<file path="config.mk">
export PLATFORM = ihp-sg13g2
export DESIGN_NAME = retire_stage_flat
export DESIGN_NICKNAME = d
export VERILOG_FILES = /design/src/rtl/retire_stage_pkg.sv /design/src/rtl/retire_stage_if.sv /design/src/rtl/retire_stage_arch_map_table.sv /design/src/rtl/retire_stage.sv /design/src/flat_wrapper.sv
export SDC_FILE = /design/constraint.sdc
export NUM_CORES = 1
export LEC_CHECK = 0
export ABC_AREA = 1
export ABC_CLOCK_PERIOD_IN_PS = 6800
export BUFFER_PORTS_ARGS = -buffer_cell sg13g2_buf_2
export CAP_MARGIN = 30
export CORE_AREA = 18 18 216 219
export CTS_CLUSTER_SIZE = 8
export DETAILED_ROUTE_END_ITERATION = 10
export DIE_AREA = 0 0 234 237
export GPL_TIMING_DRIVEN = 1
export PLACE_DENSITY = 0.8
export SYNTH_ARGS = -nofsm -noshare
export SYNTH_HDL_FRONTEND = slang
export SYNTH_SLANG_ARGS = --single-unit
</file>
<file path="constraint.sdc">
create_clock -name clock -period 6.8 [get_ports clock]
set_clock_uncertainty 0.15 [all_clocks]
set_input_delay 0.68 -clock clock [delete_from_list [all_inputs] [get_ports clock]]
set_output_delay 0.68 -clock clock [all_outputs]
set_load 0.02 [all_outputs]
</file>
<file path="src/rtl/retire_stage_pkg.sv">
// Shared types and sizing for the in-order retire stage and its architectural map table.
package retire_stage_pkg;

    localparam int ARCH_REGS = 32;
    localparam int PHYS_REGS = 64;
    localparam int XLEN      = 32;
    localparam int TW        = $clog2(PHYS_REGS);
    localparam int AW        = $clog2(ARCH_REGS);

    typedef logic [TW-1:0] tag_t;
    typedef logic [AW-1:0] arch_idx_t;

    // Everything the ROB head presents to retire in one cycle.
    typedef struct packed {
        logic            retire_en;
        tag_t            retire_t;
        tag_t            retire_t_old;
        logic [31:0]     inst;
        logic            halt;
        logic            wr_mem;
        logic            has_dest_reg;
        logic [XLEN-1:0] npc;
        logic            take_branch;
    } rob_ir_packet_t;

    typedef enum logic [1:0] {
        RUN,
        STORE_WAIT,
        RECOVER,
        HALTED
    } retire_state_e;

endpackage

</file>
<file path="src/rtl/retire_stage_if.sv">
// ROB-head / store-queue / free-list / map-table signals seen by the retire stage.
interface retire_stage_if;
    import retire_stage_pkg::*;

    logic                     retire_en;
    tag_t                     retire_t;
    tag_t                     retire_t_old;
    logic [31:0]              inst;
    logic                     halt;
    logic                     wr_mem;
    logic                     has_dest_reg;
    logic [XLEN-1:0]          NPC;
    logic                     take_branch;
    logic                     sq_commit_ack;

    logic                     ir_stall;
    logic                     sq_commit_req;
    logic                     free_en;
    tag_t                     free_tag;
    logic                     flush;
    logic                     amt_restore_en;
    logic [ARCH_REGS*TW-1:0]  amt_bus;
    logic                     commit_valid;
    logic [XLEN-1:0]          commit_NPC;
    logic [31:0]              retired_count;
    logic                     halted;

    modport master (
        output retire_en, retire_t, retire_t_old, inst, halt, wr_mem, has_dest_reg,
               NPC, take_branch, sq_commit_ack,
        input  ir_stall, sq_commit_req, free_en, free_tag, flush, amt_restore_en,
               amt_bus, commit_valid, commit_NPC, retired_count, halted
    );

    modport slave (
        input  retire_en, retire_t, retire_t_old, inst, halt, wr_mem, has_dest_reg,
               NPC, take_branch, sq_commit_ack,
        output ir_stall, sq_commit_req, free_en, free_tag, flush, amt_restore_en,
               amt_bus, commit_valid, commit_NPC, retired_count, halted
    );

endinterface

</file>
<file path="src/rtl/retire_stage_arch_map_table.sv">
// Architectural map table: one write port, reset to the identity mapping, flat read bus.
module arch_map_table
    import retire_stage_pkg::*;
(
    input  logic                    clock,
    input  logic                    reset,
    input  logic                    wr_en,
    input  arch_idx_t               wr_idx,
    input  tag_t                    wr_tag,
    output logic [ARCH_REGS*TW-1:0] amt_bus
);

    tag_t amt_q [ARCH_REGS];
    tag_t amt_d [ARCH_REGS];

    always_comb begin
        amt_d = amt_q;
        if (wr_en) begin
            amt_d[wr_idx] = wr_tag;
        end
    end

    // NOTE: this storage is reset on purpose -- the identity mapping is architectural
    // state after reset, unlike a plain data RAM which would be left unreset.
    always_ff @(posedge clock) begin
        if (reset) begin
            for (int i = 0; i < ARCH_REGS; i++) begin
                amt_q[i] <= tag_t'(i);
            end
        end else begin
            amt_q <= amt_d;
        end
    end

    always_comb begin
        for (int i = 0; i < ARCH_REGS; i++) begin
            amt_bus[i*TW +: TW] = amt_q[i];
        end
    end

endmodule

</file>
<file path="src/rtl/retire_stage.sv">
// In-order retire stage: commits the ROB head, updates the AMT, frees stale tags,
// sequences store commit, triggers branch recovery and latches halt.
module retire_stage
    import retire_stage_pkg::*;
(
    input  logic    clock,
    input  logic    reset,
    retire_stage_if.slave bus
);

    rob_ir_packet_t head;
    retire_state_e  state_q, state_d;
    logic [31:0]    retired_count_q, retired_count_d;
    logic           ir_stall, sq_commit_req, flush, amt_restore_en;
    logic           commit, amt_we;
    arch_idx_t      rd;
    logic           unused_inst_bits;

    always_comb begin
        head = '{retire_en:    bus.retire_en,
                 retire_t:     bus.retire_t,
                 retire_t_old: bus.retire_t_old,
                 inst:         bus.inst,
                 halt:         bus.halt,
                 wr_mem:       bus.wr_mem,
                 has_dest_reg: bus.has_dest_reg,
                 npc:          bus.NPC,
                 take_branch:  bus.take_branch};
    end

    assign rd               = head.inst[11:7];
    assign unused_inst_bits = ^{head.inst[31:12], head.inst[6:0]};

    always_comb begin
        // NOTE: every output of this block gets a default first, so no path through the
        // case can leave one unassigned and infer a latch.
        state_d        = state_q;
        ir_stall       = 1'b0;
        sq_commit_req  = 1'b0;
        flush          = 1'b0;
        amt_restore_en = 1'b0;
        case (state_q)
            RUN: begin
                if (head.retire_en) begin
                    if (head.wr_mem) begin
                        // Ack in this request cycle is deliberately not looked at.
                        ir_stall      = 1'b1;
                        sq_commit_req = 1'b1;
                        state_d       = STORE_WAIT;
                    end else if (head.halt) begin
                        state_d = HALTED;
                    end else if (head.take_branch) begin
                        flush   = 1'b1;
                        state_d = RECOVER;
                    end
                end
            end
            STORE_WAIT: begin
                sq_commit_req = !bus.sq_commit_ack;
                ir_stall      = !bus.sq_commit_ack;
                if (bus.sq_commit_ack) begin
                    state_d = RUN;
                end
            end
            RECOVER: begin
                ir_stall       = 1'b1;
                amt_restore_en = 1'b1;
                state_d        = RUN;
            end
            HALTED: begin
                ir_stall = 1'b1;
            end
            default: begin
                state_d = RUN;
            end
        endcase
    end

    // A reset cycle abandons whatever is in flight: nothing commits and nothing is freed.
    assign commit          = head.retire_en && !ir_stall && !reset;
    assign amt_we          = commit && head.has_dest_reg && (rd != '0);
    assign retired_count_d = retired_count_q + 32'(commit);

    // NOTE: sequential state uses non-blocking assignments so every flop samples
    // the pre-edge values regardless of statement order.
    always_ff @(posedge clock) begin
        if (reset) begin
            state_q         <= RUN;
            retired_count_q <= '0;
        end else begin
            state_q         <= state_d;
            retired_count_q <= retired_count_d;
        end
    end

    arch_map_table u_amt (
        .clock   (clock),
        .reset   (reset),
        .wr_en   (amt_we),
        .wr_idx  (rd),
        .wr_tag  (head.retire_t),
        .amt_bus (bus.amt_bus)
    );

    assign bus.ir_stall       = ir_stall;
    assign bus.sq_commit_req  = sq_commit_req;
    assign bus.free_en        = amt_we;
    assign bus.free_tag       = head.retire_t_old;
    assign bus.flush          = flush;
    assign bus.amt_restore_en = amt_restore_en;
    assign bus.commit_valid   = commit;
    assign bus.commit_NPC     = head.npc;
    assign bus.retired_count  = retired_count_q;
    assign bus.halted         = (state_q == HALTED);

    a_store_exclusive: assert property (@(posedge clock) disable iff (reset)
        head.retire_en |-> !(head.wr_mem && (head.halt || head.take_branch)));

endmodule

</file>
<file path="src/flat_wrapper.sv">
// flat-port wrapper written by rule: the top's interface ports become plain ports
module retire_stage_flat import retire_stage_pkg::*;
  (clock, reset, bus_retire_en, bus_retire_t, bus_retire_t_old, bus_inst, bus_halt, bus_wr_mem, bus_has_dest_reg, bus_NPC, bus_take_branch, bus_sq_commit_ack, bus_ir_stall, bus_sq_commit_req, bus_free_en, bus_free_tag, bus_flush, bus_amt_restore_en, bus_amt_bus, bus_commit_valid, bus_commit_NPC, bus_retired_count, bus_halted);
  retire_stage_if bus_i ();
  input  logic clock;
  input  logic reset;
  input wire logic [$bits(bus_i.retire_en)-1:0] bus_retire_en;
  input wire logic [$bits(bus_i.retire_t)-1:0] bus_retire_t;
  input wire logic [$bits(bus_i.retire_t_old)-1:0] bus_retire_t_old;
  input wire logic [$bits(bus_i.inst)-1:0] bus_inst;
  input wire logic [$bits(bus_i.halt)-1:0] bus_halt;
  input wire logic [$bits(bus_i.wr_mem)-1:0] bus_wr_mem;
  input wire logic [$bits(bus_i.has_dest_reg)-1:0] bus_has_dest_reg;
  input wire logic [$bits(bus_i.NPC)-1:0] bus_NPC;
  input wire logic [$bits(bus_i.take_branch)-1:0] bus_take_branch;
  input wire logic [$bits(bus_i.sq_commit_ack)-1:0] bus_sq_commit_ack;
  output wire logic [$bits(bus_i.ir_stall)-1:0] bus_ir_stall;
  output wire logic [$bits(bus_i.sq_commit_req)-1:0] bus_sq_commit_req;
  output wire logic [$bits(bus_i.free_en)-1:0] bus_free_en;
  output wire logic [$bits(bus_i.free_tag)-1:0] bus_free_tag;
  output wire logic [$bits(bus_i.flush)-1:0] bus_flush;
  output wire logic [$bits(bus_i.amt_restore_en)-1:0] bus_amt_restore_en;
  output wire logic [$bits(bus_i.amt_bus)-1:0] bus_amt_bus;
  output wire logic [$bits(bus_i.commit_valid)-1:0] bus_commit_valid;
  output wire logic [$bits(bus_i.commit_NPC)-1:0] bus_commit_NPC;
  output wire logic [$bits(bus_i.retired_count)-1:0] bus_retired_count;
  output wire logic [$bits(bus_i.halted)-1:0] bus_halted;
  assign bus_i.retire_en = bus_retire_en;
  assign bus_i.retire_t = bus_retire_t;
  assign bus_i.retire_t_old = bus_retire_t_old;
  assign bus_i.inst = bus_inst;
  assign bus_i.halt = bus_halt;
  assign bus_i.wr_mem = bus_wr_mem;
  assign bus_i.has_dest_reg = bus_has_dest_reg;
  assign bus_i.NPC = bus_NPC;
  assign bus_i.take_branch = bus_take_branch;
  assign bus_i.sq_commit_ack = bus_sq_commit_ack;
  assign bus_ir_stall = bus_i.ir_stall;
  assign bus_sq_commit_req = bus_i.sq_commit_req;
  assign bus_free_en = bus_i.free_en;
  assign bus_free_tag = bus_i.free_tag;
  assign bus_flush = bus_i.flush;
  assign bus_amt_restore_en = bus_i.amt_restore_en;
  assign bus_amt_bus = bus_i.amt_bus;
  assign bus_commit_valid = bus_i.commit_valid;
  assign bus_commit_NPC = bus_i.commit_NPC;
  assign bus_retired_count = bus_i.retired_count;
  assign bus_halted = bus_i.halted;
  retire_stage u_core (.clock(clock), .reset(reset), .bus(bus_i));
endmodule
</file>
### After elaboration in Yosys (flattened, before gate mapping)

Cells that the tools add are included.

* add/subtract/negate cells: 1
* multiply operators: 0
* div/mod/pow operators: 0
* magnitude comparators: 2
* equal/unequal tests: 6
* shifts and indexed selects: 0
* multiplexer cells: 19
* bitwise gates (word level): 1
* reduce and logical (&&, ||, !) cells: 13

Operators with widths (number)
* bitwise mux 192 bit: 1
* adder 32 x 1 -> 32 bit: 1
* demux 6 bit (select 5 bit): 1
* 2-to-1 mux 2 bit: 5
* 2-to-1 mux 1 bit: 8
* greater-or-equal comparator 6 bit, second input constant: 1
* < comparator 6 x 1 -> 1 bit, second input constant: 1
* 2-to-1 mux 6 bit: 1
* NOT 5 -> 6 bit: 1
* one-hot mux 2 bit (3 select lines): 1
* logical AND 1 bit: 5
* nonzero test 5 bit: 1
* equality test 2 bit, second input constant: 2
* != test 2 bit, second input constant: 2
* != test 4 bit, second input constant: 1
* AND reduction 4 bit: 1
* zero test 1 bit: 3
* one-hot mux 1 bit (3 select lines): 1
* nonzero test 3 bit: 1
* equality test 2 x 1 -> 1 bit, second input constant: 1
* zero test 2 bit: 1
* one-hot mux 1 bit (2 select lines): 1
* OR reduction 2 bit: 1

* bits in registers: 226
* latch bits: 0
* bits in writable memories: 0
* bits in read-only memories: 0
* input bits: 84
* output and inout bits: 269
* logic and storage cells: 76
* memories kept: 0

### Longest topological paths before layout

Gate-level depths: netlist of the first run.

* word-level depth: 8
* depth in mapped cells: 18
* gate-level depth less buffers: 17

### Modules after synthesis

A second synthesis of the first run with hierarchy kept.

* cell total of the unflattened synthesis: 1300
* area total of the unflattened synthesis: 20038.2 µm²

By module, submodules not included
* arch_map_table: times used 1, cells each 1057, area each 16727.0 µm², sequential area each 9405.8 µm²
* retire_stage: times used 1, cells each 243, area each 3311.3 µm², sequential area each 1665.6 µm²

### Least setup slack after synthesis of the first run

Ideal clock, no wire load.

* path kind: input to register
* start point: in reset
* end point: reg u_core.retired_count_q[31], in the netlist u_core.bus.retired_count[31]
* setup time: 0.120 ns
* arrival: 2.505 ns
* data required time: 6.530 ns
* slack: 4.025 ns
* stages on the path: 16
* path buffers: 1
* path through: buf_8 -> nor2_2 -> nand3_1 -> nor3_2 -> nand4_1 -> nor3_2 -> nand4_1 -> nor3_2 -> nand4_1 -> nor3_2 -> nand4_1 -> nor3_2 -> nand4_1 -> nand2_1 -> nand2_1 -> nor2b_1

* word-level cells in the longest chain between the ends: 3

Ends and longest elaborated chain
* start: declaration: RTL line flat_wrapper.sv:6 `input logic reset;`
* zero test 1 bit: RTL line retire_stage.sv:80 `assign commit = head.retire_en && !ir_stall && !reset;`
* logical AND 1 bit: RTL line retire_stage.sv:80
* adder 32 x 1 -> 32 bit: RTL line retire_stage.sv:82 `assign retired_count_d = retired_count_q + 32'(commit);`
* end signal: assignment: RTL line retire_stage.sv:92 `retired_count_q <= retired_count_d;`
* end: declaration: RTL line retire_stage.sv:13 `logic [31:0] retired_count_q, retired_count_d;`

Parallel ways exist; a longest one is shown, timed or not.
A chain may end at the register's enable or synchronous reset.

### Final worst setup path of the first run

* start point: in bus_sq_commit_ack
* end point: reg u_core.retired_count_q[31], in the netlist u_core.bus.retired_count[31]

* word-level cells in the longest chain between the ends: 6

Ends and longest elaborated chain
* start: declaration: RTL line flat_wrapper.sv:16 `input wire logic [$bits(bus_i.sq_commit_ack)-1:0] bus_sq_commit_ack;`
* zero test 1 bit: RTL line retire_stage.sv:60 `ir_stall = !bus.sq_commit_ack;`
* one-hot mux 1 bit (3 select lines): RTL line retire_stage.sv:42 `case (state_q)`
* zero test 1 bit: RTL line retire_stage.sv:80
* logical AND 1 bit (2 in series): RTL line retire_stage.sv:80
* adder 32 x 1 -> 32 bit: RTL line retire_stage.sv:82

No other way between the ends.

==> summary.txt, run 1 <==
Route
  – Vias per cell: 5.51
  – Residual DRC count: 0
  – First-pass DRT Iterations: 5
  – Initial DRC count: between 400 and 500
  – Via count: 8215
  – DRT antenna net count: 0
  – Routed Wire Length: between 40 and 50 mm
  – Routed len/inst: around 28 um

Finish
  – Nets@finish: roughly 1600
  – Leading cell type in the layout, fill and taps excluded: buf_2
  – Share of cells above drive strength 1: 0.194
  – Fillers: 2081
  – Finished Layout Cells: roughly 1500
  – Antenna cell count: 0
  – Area Overhead vs Synth: 28.6%
  – Post-layout util: 0.576
  – Most frequent cells in the layout: 243 x buf_2, 220 x dfrbpq_1, 220 x tiehi

CTS
  – Root Driver: buf_8
  – Post-CTS Resized: 0
  – Cts bufs inserted: 33
  – Clock Tree Buf Depth: 3
  – Max H-tree Level: 2
  – Post-CTS setup buffer count: 0
  – CTS tree: built
  – Worst skew pair latency: roughly 300 ps
  – Clock sink count: 220
  – Clock slew at reported path FFs: 30 ps
  – Hold Buf Count CTS: 0

STA
  – Worst Tran Pin Value: ~350 ps
  – Max-fanout violation count: 0
  – Final worst path period share: 0.449
  – Normalized max-slew margin: 0.859
  – Unrepaired setup endpoints after global routing: no
  – Setup-failing EPs final: 0
  – Max-slew violation count: 0
  – F_max: 328 MHz
  – Final Hold Viols: 0
  – Min Tclk post-route: about 3100 ps
  – Setup total negative slack: 0 ps

Die
  – Core ar.: between 30000 and 40000 sq um
  – Initial core utilization: 0.448
  – Overall die height: between 200 and 250 um
  – Die area: between 50000 and 60000 sq um
  – N_taps: 0
  – Row count: 52
  – Die width: between 200 and 250 um
  – Total I/O pin count: approximately 350

Global routing
  – First-pass GRT wire length: a little over 60 mm
  – Vias in the first global route: around 8400
  – Total gr overflow: 0
  – Total global-route track usage: 0.0980
  – Largest net degree at the start of global routing: 9
  – Initial antenna violation count: 0

Run
  – Max Cap Viol: 0

Min path
  – Hold Crit Class: register to register

Place
  – Placer congestion estimate: 0.556
  – HPWL Detailed: 33.5 mm
  – Placed cell count: approximately 1500
  – Port-buffer cells: around 240

Logic synthesis
  – Cell taking the most area after synthesis: dfrbpq_1
  – Sequential area share after synthesis: 0.619
  – Area contributors post-synth: dfrbpq_1 62%, o21ai_1 9.7%, a21oi_1 8.3%, buf_1 4.3%, inv_1 4.1%
  – Synthesized flop and latch total: between 200 and 250
  – Gate Count Post-Synth: between 1000 and 1500
  – Syn avg cell area: around 17 sq um
  – Syn. warnings: 1
  – Synth top area share: 0.619
  – Synth cell types: 24
  – Cell Area, Synth: roughly 17000 sq um

Critical path
  – CP Class: input pin to register
  – Required @ worst endpoint: between 6000 and 7000 ps
  – Critical Path Source Type: input pin
  – Worst Path Arrival: slightly above 3000 ps
  – CP endpoint kind: register
  – Max FO, Critical Path: 5

Power and ir drop
  – Leak Pwr: between 1000 and 1500 nW
  – Final Power: 2.80 mW
  – Worst vdd ir: 2.57 mV
  – Pwr/cell area: 125 nW/um^2

Run status
  – Status: completed
sequential cells by signal, summed over array words and instances, names as in the netlist:
register	count
u_core.u_amt.amt_bus	186
u_core.bus.retired_count	32
u_core.state_q	2
final timing paths:
kind                                               start                      endpoint  slack (ps)  cells past startpoint
worst max-delay path                   bus_sq_commit_ack  u_core.bus.retired_count[31]        3750                     17
worst min-delay path            u_core.u_amt.amt_bus[68]      u_core.u_amt.amt_bus[68]         140                      2
worst max register to register         u_core.state_q[0]  u_core.bus.retired_count[31]        3960                     15
worst min register to register  u_core.u_amt.amt_bus[68]      u_core.u_amt.amt_bus[68]         140                      2
logic make-up (layout without fill, tap and decap cells):
logic type,count (synthesis),after routing,synth area share
compound gates,378,378,0.204
buf+inv,237,489,0.0887
flops,220,220,0.619
simple gates,179,179,0.0877
other cells,2,226,0.000834
area by class of cell:
type	instances	area (sq um)	area share
sequential	220	10800	0.481
timing repair buffer	324	2790	0.125
clock inverter	1	10.9	0.000486
multi-input combinational	557	5070	0.226
inverter	131	713	0.0318
clock buffer	33	1390	0.0620
tie	226	1640	0.0733
routing by layer:
| layer | routed length (um) | GRT usage | up-vias | share of wire |
|---|---|---|---|---|
| Metal4 | 954 | 0.00215 | 2 | 0.023 |
| Metal5 | 9 | 0 | - | 0.00021 |
| Metal3 | 19000 | 0.158 | 158 | 0.45 |
| Metal2 | 22000 | 0.242 | 3816 | 0.52 |
| Metal1 | - | - | 4239 | - |
cell usage after synthesis:
cell	instances
nor4_1	1
nand2_1	38
buf_1	103
nand4_1	10
nand3_1	6
nor3_1	32
tiehi	1
and2_1	2
a21o_1	31
tielo	1
nor2b_1	8
o21ai_1	187
a21oi_1	160
buf_4	1
buf_8	1
nor2_1	67
inv_1	131
nor3_2	8
nand2b_1	1
nand3b_1	2
nor2_2	3
dfrbpq_1	220
nand2_2	1
buf_16	1
per-stage QoR:
| stage | hold WS [ps] | setup WS, ps | instance area (sq um) |
|---|---|---|---|
| after global placement | 125 | 3610 | 21000 |
| after floorplan | 174 | 4030 | 19000 |
| after detailed placement | 130 | 3510 | 21000 |
| after global routing | 154 | 3550 | 22400 |
| after CTS | 139 | 3840 | 22400 |
| final | 137 | 3750 | 22400 |
power breakdown:
group | internal (mW) | total [mW] | switching [mW]
sequential | 1.69 | 1.69 | 0.00229
combinational | 0.0185 | 0.0846 | 0.0660
clock | 0.650 | 1.02 | 0.371
total | 2.36 | 2.80 | 0.439
critical path, stage by stage:
cell and delay, ps:
buf_2 50, inv_1 40, nand2_1 50, nand2_1 90, nor2_2 80, nand4_1 170
nor3_1 210, nand4_1 220, nor3_2 180, nand4_1 180, nor3_1 200, nand4_1 210
nor3_2 150, nand4_1 210, nor3_2 190, nand3_1 110, nor2b_1 90
Note: power is estimated with default switching activity, not from simulation.
==> run 2, diff against run 1 <==
- ABC_AREA: 1 -> 0
- ABC_CLOCK_PERIOD_IN_PS: 6800 -> 3100
- CORE_AREA: 18 18 216 219 -> 18 18 227 230
- DIE_AREA: 0 0 234 237 -> 0 0 245 248
- PLACE_DENSITY: 0.8 -> 0.78
- clock period: 6.8 -> 3.1 ns (I/O delays scaled with it)
==> run 2 against run 1 <==
Net effect:
- routed wire length increased by 1.0%
- clock power increased by 120%
- critical path depth decreased by 10
- synthesized area increased by 11%
- global-route usage decreased by 0.75 points
- flip-flop and latch count unchanged
- largest power group unchanged
==> summary.txt, run 2 <==
Run status
  – Status: completed (unchanged)

Critical path
  – Max FO, Critical Path: 8 (was 5)
  – Critical Path Source Type: register (was input pin)
  – Worst Path Arrival: 2300 ps (was 3090 ps)
  – Required @ worst endpoint: 3120 ps (was 6840 ps)
  – CP Class: register to register (was input pin to register)
  – RR Startpoint: u_core.state_q[0] (unchanged)
  – Critical path startpoint: u_core.state_q[0] (was bus_sq_commit_ack)
  – CP endpoint kind: register (unchanged)

Power and ir drop
  – Seq pwr share: 0.606 (was 0.605)
  – Switching pwr: 0.944 mW (was 0.439 mW)
  – Final Power: 6.11 mW (was 2.80 mW)
  – Logic pwr share: 0.029 (was 0.030)
  – Pwr/cell area: 256 nW/um^2 (was 125 nW/um^2)
  – Switching Fraction: 0.154 (was 0.157)
  – Pint: 5.17 mW (was 2.36 mW)
  – Leak Pwr: 1350 nW (was 1160 nW)
  – Clock power share: 0.365 (about the same)
  – Worst vdd ir: 3.25 mV (was 2.57 mV)

STA
  – Normalized max-slew margin: 0.735 (was 0.859)
  – Unrepaired setup endpoints after global routing: no (unchanged)
  – Max-fanout violation count: 0 (unchanged)
  – Min Tclk post-route: about 2300 ps
  – Final Hold Viols: 0 (unchanged)
  – Final worst path period share: 0.737
  – Max-slew violation count: 0 (unchanged)
  – Setup-failing EPs final: 0 (unchanged)
  – Setup total negative slack: 0 ps (unchanged)
  – Worst Tran Pin Value: 664 ps (was 354 ps)
  – F_max: approximately 440 MHz

CTS
  – Root Driver: buf_8 (unchanged)
  – Worst skew pair latency: 290 ps (was 300 ps)
  – Clock sink count: 220 (unchanged)
  – CTS tree: built (unchanged)
  – Max H-tree Level: 2 (unchanged)
  – Cts bufs inserted: 33 (unchanged)
  – Post-CTS setup buffer count: 0 (unchanged)
  – Clock Tree Buf Depth: 3 (unchanged)
  – Post-CTS Resized: 0 (unchanged)
  – Clock slew at reported path FFs: 30 ps (about the same)
  – Hold Buf Count CTS: 0 (unchanged)

Finish
  – Area Overhead vs Synth: 23.8% (was 28.6%)
  – Nets@finish: 1550 (was 1577)
  – Most frequent cells in the layout: 244 x buf_2, 220 x dfrbpq_1, 220 x tiehi (was 243 x buf_2, 220 x dfrbpq_1, 220 x tiehi)
  – Max reg flops: 186 (unchanged)
  – Share of cells above drive strength 1: 0.191 (was 0.194)
  – Antenna cell count: 0 (unchanged)
  – Finished Layout Cells: 1465 (was 1492)
  – Leading cell type in the layout, fill and taps excluded: buf_2 (unchanged)
  – Fin area: 23900 sq um (was 22400 sq um)
  – Post-layout util: 0.551 (was 0.576)

Route
  – Routed Wire Length: 42.4 mm (was 42.0 mm)
  – Initial DRC count: 428 (was 442)
  – First-pass DRT Iterations: 4 (was 5)
  – DRT antenna net count: 0 (unchanged)
  – Routed len/inst: 29.0 um (was 28.1 um)
  – Vias per cell: 5.48 (was 5.51)
  – Residual DRC count: 0 (unchanged)
  – Via count: 8021 (was 8215)

Die
  – N_taps: 0 (unchanged)
  – Initial core utilization: 0.445 (was 0.448)
  – Die area: 60800 sq um (was 55500 sq um)
  – Core ar.: 43300 sq um (was 38900 sq um)
  – Die width: 245 um (was 234 um)
  – Total I/O pin count: 353 (unchanged)
  – Overall die height: 248 um (was 237 um)
  – Row count: 55 (was 52)

Min path
  – Hold Startpoint: bus_take_branch (was u_core.u_amt.amt_bus[68])
  – Hold Crit Class: input pin to register (was register to register)

Place
  – Placer congestion estimate: 0.551 (was 0.556)
  – HPWL Detailed: 33.7 mm (was 33.5 mm)
  – Dpl cell area: 22500 sq um (was 21000 sq um)
  – Port-buffer cells: 243 (unchanged)
  – Placed cell count: 1431 (was 1458)

Logic synthesis
  – Syn. warnings: 1 (unchanged)
  – Gate Count Post-Synth: 1015 (was 1016)
  – Main synth FF type: dfrbpq_1 (unchanged)
  – Area contributors post-synth: dfrbpq_1 56%, mux2_1 13%, nor2b_1 5.4%, buf_1 3.9%, a21oi_1 3.3% (was dfrbpq_1 62%, o21ai_1 9.7%, a21oi_1 8.3%, buf_1 4.3%, inv_1 4.1%)
  – Syn avg cell area: 19.0 sq um (was 17.1 sq um)
  – Most frequent cells after synthesis: 220 x dfrbpq_1, 139 x mux2_1, 114 x nor2b_1 (was 220 x dfrbpq_1, 187 x o21ai_1, 160 x a21oi_1)
  – Sequential area share after synthesis: 0.559 (was 0.619)
  – Synth cell types: 31 (was 24)
  – Synthesized flop and latch total: 220 (unchanged)
  – Synth top area share: 0.559 (was 0.619)
  – Count leader, synth: dfrbpq_1 (unchanged)
  – Cell taking the most area after synthesis: dfrbpq_1 (unchanged)
  – Cell Area, Synth: 19300 sq um (was 17400 sq um)

Run
  – Max Cap Viol: 0 (unchanged)

Global routing
  – Largest net degree at the start of global routing: 9 (unchanged)
  – Vias in the first global route: 8306 (was 8367)
  – Initial antenna violation count: 0 (unchanged)
  – First-pass GRT wire length: 63.6 mm (was 62.4 mm)
  – Total global-route track usage: 0.0905 (was 0.0980)
  – Total gr overflow: 0 (unchanged)
-- run 2: path summary, 6_finish.rpt --
path	endpoint	slack (ps)	cells after the start
worst max-delay path	u_core.u_amt.amt_bus[68]	810	7
worst min-delay path	u_core.state_q[1]	120	3
worst max register to register	u_core.u_amt.amt_bus[68]	810	7
worst min register to register	u_core.u_amt.amt_bus[176]	180	2
-- run 2: layout make-up --
type / count / area [sq um]
flip-flops and latches: 220 / 10800
fillers: 2341 / 19400
inverters: 10 / 54.4
multi-input cells: 628 / 7050
clock buffers: 33 / 1390
clock inverters: 1 / 10.9
repair buffers: 347 / 2960
tie cells: 226 / 1640
-- run 2: routing by layer --
layer,wire [um],part of all wire,track usage
Metal5,7,0.00017,0
Metal4,1050,0.025,0.000576
Metal3,19200,0.45,0.147
Metal2,22100,0.52,0.223
-- run 2: cell families after synthesis --
kind of cell / Yosys count / share of synthesized area
simple gates: 382 / 0.182
flops: 220 / 0.559
buf+inv: 165 / 0.0753
mux: 139 / 0.131
compound gates: 98 / 0.0462
xor+xnor: 9 / 0.00677
other cells: 2 / 0.000752
-- run 2: power by group through the flow --
stage	Sequential [mW]	Clock, mW	Combinational (mW)
2_1_floorplan	3.74	0	0.143
3_5_place_dp	3.73	0	0.172
3_3_place_gp	3.73	0	0.169
4_1_cts	3.70	2.25	0.173
6_report	3.70	2.23	0.178
5_1_grt	3.70	2.36	0.201
-- run 2: metrics by stage --
stage | hold slack [ps] | setup slack, ps
floorplan | 172 | 1610
global placement | 162 | 783
detailed placement | 172 | 713
CTS | 81.4 | 800
global route | 91.9 | 593
finish | 120 | 815
-- run 2: critical path, cell delays in order (launching register included) --
cell	delay, ps
dfrbpq_1	170
buf_1	130
o21ai_1	450
buf_1	250
buf_1	160
nand4_1	500
mux2_1	240
nor2b_1	100
==> run 3, diff against run 2 <==
- ABC_AREA: 0 -> 1
- ABC_CLOCK_PERIOD_IN_PS: 3100 -> 1800
- CORE_AREA: 18 18 227 230 -> 18 18 216 219
- DIE_AREA: 0 0 245 248 -> 0 0 234 237
- PLACE_DENSITY: 0.78 -> 0.83
- clock period: 3.1 -> 1.8 ns (I/O delays scaled with it)
==> run 3 against run 2 <==
Net effect:
- the flow now finishes with violations (setup timing)
- critical path depth rose by 11
- sequential share of layout area fell by 3.3 points
- power rose by 75%
- via count rose by 19%
- critical path type unchanged
- largest power group unchanged
- sequential power rose by 73%
- combinational power rose by 130%
==> summary.txt, run 3 (synthesis gave the netlist of run 1 again) <==
CTS
  – Cts bufs inserted: 33 (unchanged)
  – Clock Tree Buf Depth: 3 (unchanged)
  – Worst skew pair latency: 300 ps (was 290 ps)
  – Max H-tree Level: 2 (unchanged)
  – Clock slew at reported path FFs: 30 ps (about the same)
  – Root Driver: buf_8 (unchanged)
  – Clock sink count: 220 (unchanged)
  – CTS tree: built (unchanged)

Die
  – Row count: 52 (was 55)
  – N_taps: 0 (unchanged)
  – Die width: 234 um (was 245 um)
  – Total I/O pin count: 353 (unchanged)
  – Initial core utilization: 0.448 (was 0.445)
  – Die area: 55500 sq um (was 60800 sq um)
  – Core ar.: 38900 sq um (was 43300 sq um)
  – Overall die height: 237 um (was 248 um)

STA
  – Min Tclk post-route: 2680 ps (was 2290 ps)
  – Worst Tran Pin Value: 381 ps (was 664 ps)
  – Max-fanout violation count: 0 (unchanged)
  – F_max: 373 MHz (was 438 MHz)
  – Hold Slack: 40.5 ps (was 120 ps)
  – Final worst path period share: 1.49 (was 0.737)
  – Final setup margin: -883 ps (was 815 ps)
  – Setup-failing EPs final: 210 (was 0)
  – Unrepaired setup endpoints after global routing: yes (was no)
  – Normalized max-slew margin: 0.848 (was 0.735)
  – Final Hold Viols: 0 (unchanged)
  – Max-slew violation count: 0 (unchanged)

Route
  – Residual DRC count: 0 (unchanged)
  – Initial DRC count: 791 (was 428)
  – First-pass DRT Iterations: 5 (was 4)
  – Routed Wire Length: 48.5 mm (was 42.4 mm)
  – Metal4 WL: 2.83 mm (was 1.05 mm)
  – Via count: 9515 (was 8021)
  – Metal3 WL: 19.9 mm (was 19.2 mm)
  – Vias per cell: 5.57 (was 5.48)
  – DRT antenna net count: 0 (unchanged)
  – Routed len/inst: 28.4 um (was 29.0 um)
  – WL Metal2: 25.7 mm (was 22.1 mm)

Finish
  – Fin area: 25800 sq um (was 23900 sq um)
  – Share of cells above drive strength 1: 0.308 (was 0.191)
  – Max reg flops: 186 (unchanged)
  – Leading cell type in the layout, fill and taps excluded: buf_2 (unchanged)
  – Fillers: 1751 (was 2341)
  – Antenna cell count: 0 (unchanged)
  – Nets@finish: 1794 (was 1550)
  – Area Overhead vs Synth: 48.2% (was 23.8%)
  – Most frequent cells in the layout: 276 x buf_2, 220 x tiehi, 218 x dfrbpq_1 (was 244 x buf_2, 220 x dfrbpq_1, 220 x tiehi)

Place
  – Port-buffer cells: 243 (unchanged)
  – HPWL Detailed: 35.1 mm (was 33.7 mm)
  – Dpl cell area: 22100 sq um (was 22500 sq um)
  – Placer congestion estimate: 0.542 (was 0.551)
  – Pre-CTS WS: -708 ps (was 713 ps)

Global routing
  – Total gr overflow: 0 (unchanged)
  – Initial antenna violation count: 0 (unchanged)
  – Largest net degree at the start of global routing: 9 (unchanged)
  – Total global-route track usage: 0.106 (was 0.0905)
  – Vias in the first global route: 9048 (was 8306)
  – First-pass GRT wire length: 67.4 mm (was 63.6 mm)

Critical path
  – Critical Path Source Type: register (unchanged)
  – Max FO, Critical Path: 5 (was 8)
  – CP Class: register to register (unchanged)
  – Worst Path Arrival: 2710 ps (was 2300 ps)
  – CP endpoint kind: register (unchanged)
  – Required @ worst endpoint: 1830 ps (was 3120 ps)

Run
  – Max Cap Viol: 0 (unchanged)

Min path
  – Hold Crit Class: input pin to register (unchanged)

Power and ir drop
  – Leak Pwr: 1040 nW (was 1350 nW)
  – Worst vdd ir: 7.95 mV (was 3.25 mV)
  – Pwr/cell area: 414 nW/um^2 (was 256 nW/um^2)

Run status
  – Status: finished, violations left (was completed)
  – Failing checks: setup timing
run 3: changes by cell type in the layout (fill, tap and decap cells not counted), sizes merged, moves of 31 or more:
| cell | delta |
|---|---|
| inv | +121 |
| a21oi | +89 |
| mux2 | -139 |
| buf | +189 |
| or2 | -32 |
| nor2b | -106 |
| o21ai | +161 |
| a21o | +31 |
| nand4 | -35 |
run 3: final timing paths:
check / depth (start not counted) / from / slack (ps) / endpoint
setup reg to reg: 18 / u_core.state_q[0] / -880 / u_core.bus.retired_count[29]
hold / removal: 4 / bus_wr_mem / 40 / u_core.state_q[1]
setup / recovery: 18 / u_core.state_q[0] / -880 / u_core.bus.retired_count[29]
hold reg to reg: 2 / u_core.u_amt.amt_bus[158] / 140 / u_core.u_amt.amt_bus[158]
run 3: cell type report:
class / count / area, sq um / share of cell area
repair buffers: 541 / 5570 / 0.216
tie cells: 226 / 1640 / 0.0636
inverters: 131 / 806 / 0.0312
clock buffers: 33 / 1390 / 0.0538
clock inverters: 1 / 10.9 / 0.000422
flip-flops and latches: 220 / 10800 / 0.418
multi-input cells: 557 / 5600 / 0.217
run 3: timing repair:
item                                    CTS  global route
pin swaps                                 8            29
endpoints found under the hold margin     7             0
setup buffers                            43            85
endpoints found under the setup margin  151           212
gates resized for setup                  27           216
hold buffers                              5             0
run 3: routing by layer:
metal | share of wire | vias up | GRT usage
Metal5 | 0.00049 | - | 0
Metal4 | 0.058 | 4 | 0.00549
Metal1 | - | 4689 | -
Metal3 | 0.41 | 425 | 0.157
Metal2 | 0.53 | 4397 | 0.274
run 3: critical path, stage by stage, from the launching register on:
cell and delay, ps:
dfrbpq_2 210, buf_2 90, nand2_2 50, nand2_2 60
nor2_2 80, nand4_1 200, nor3_2 150, nand4_1 210
nor3_2 120, nand4_1 180, nor3_2 120, nand4_1 180
nor3_2 110, nand4_1 110, buf_2 120, nor3_2 170
nand3_1 130, nand2_1 60, nor2_1 40
run 3: through the flow:
stage	TNS (ps)	power, mW	instances	utilization
floorplan	-4740	6.70	1240	-
global placement	-7970	6.77	1568	0.569
detailed placement	-15170	6.78	1568	0.569
CTS	-6810	10.6	1648	0.618
global route	-62830	10.9	1709	0.664
finish	-42770	10.7	1709	0.664
run 3: power breakdown:
group          internal [mW]  total [mW]  switching [mW]
combinational          0.121       0.416           0.295
clock                   2.46        3.86            1.41
sequential              6.39        6.40         0.00870
total                   8.96        10.7            1.71
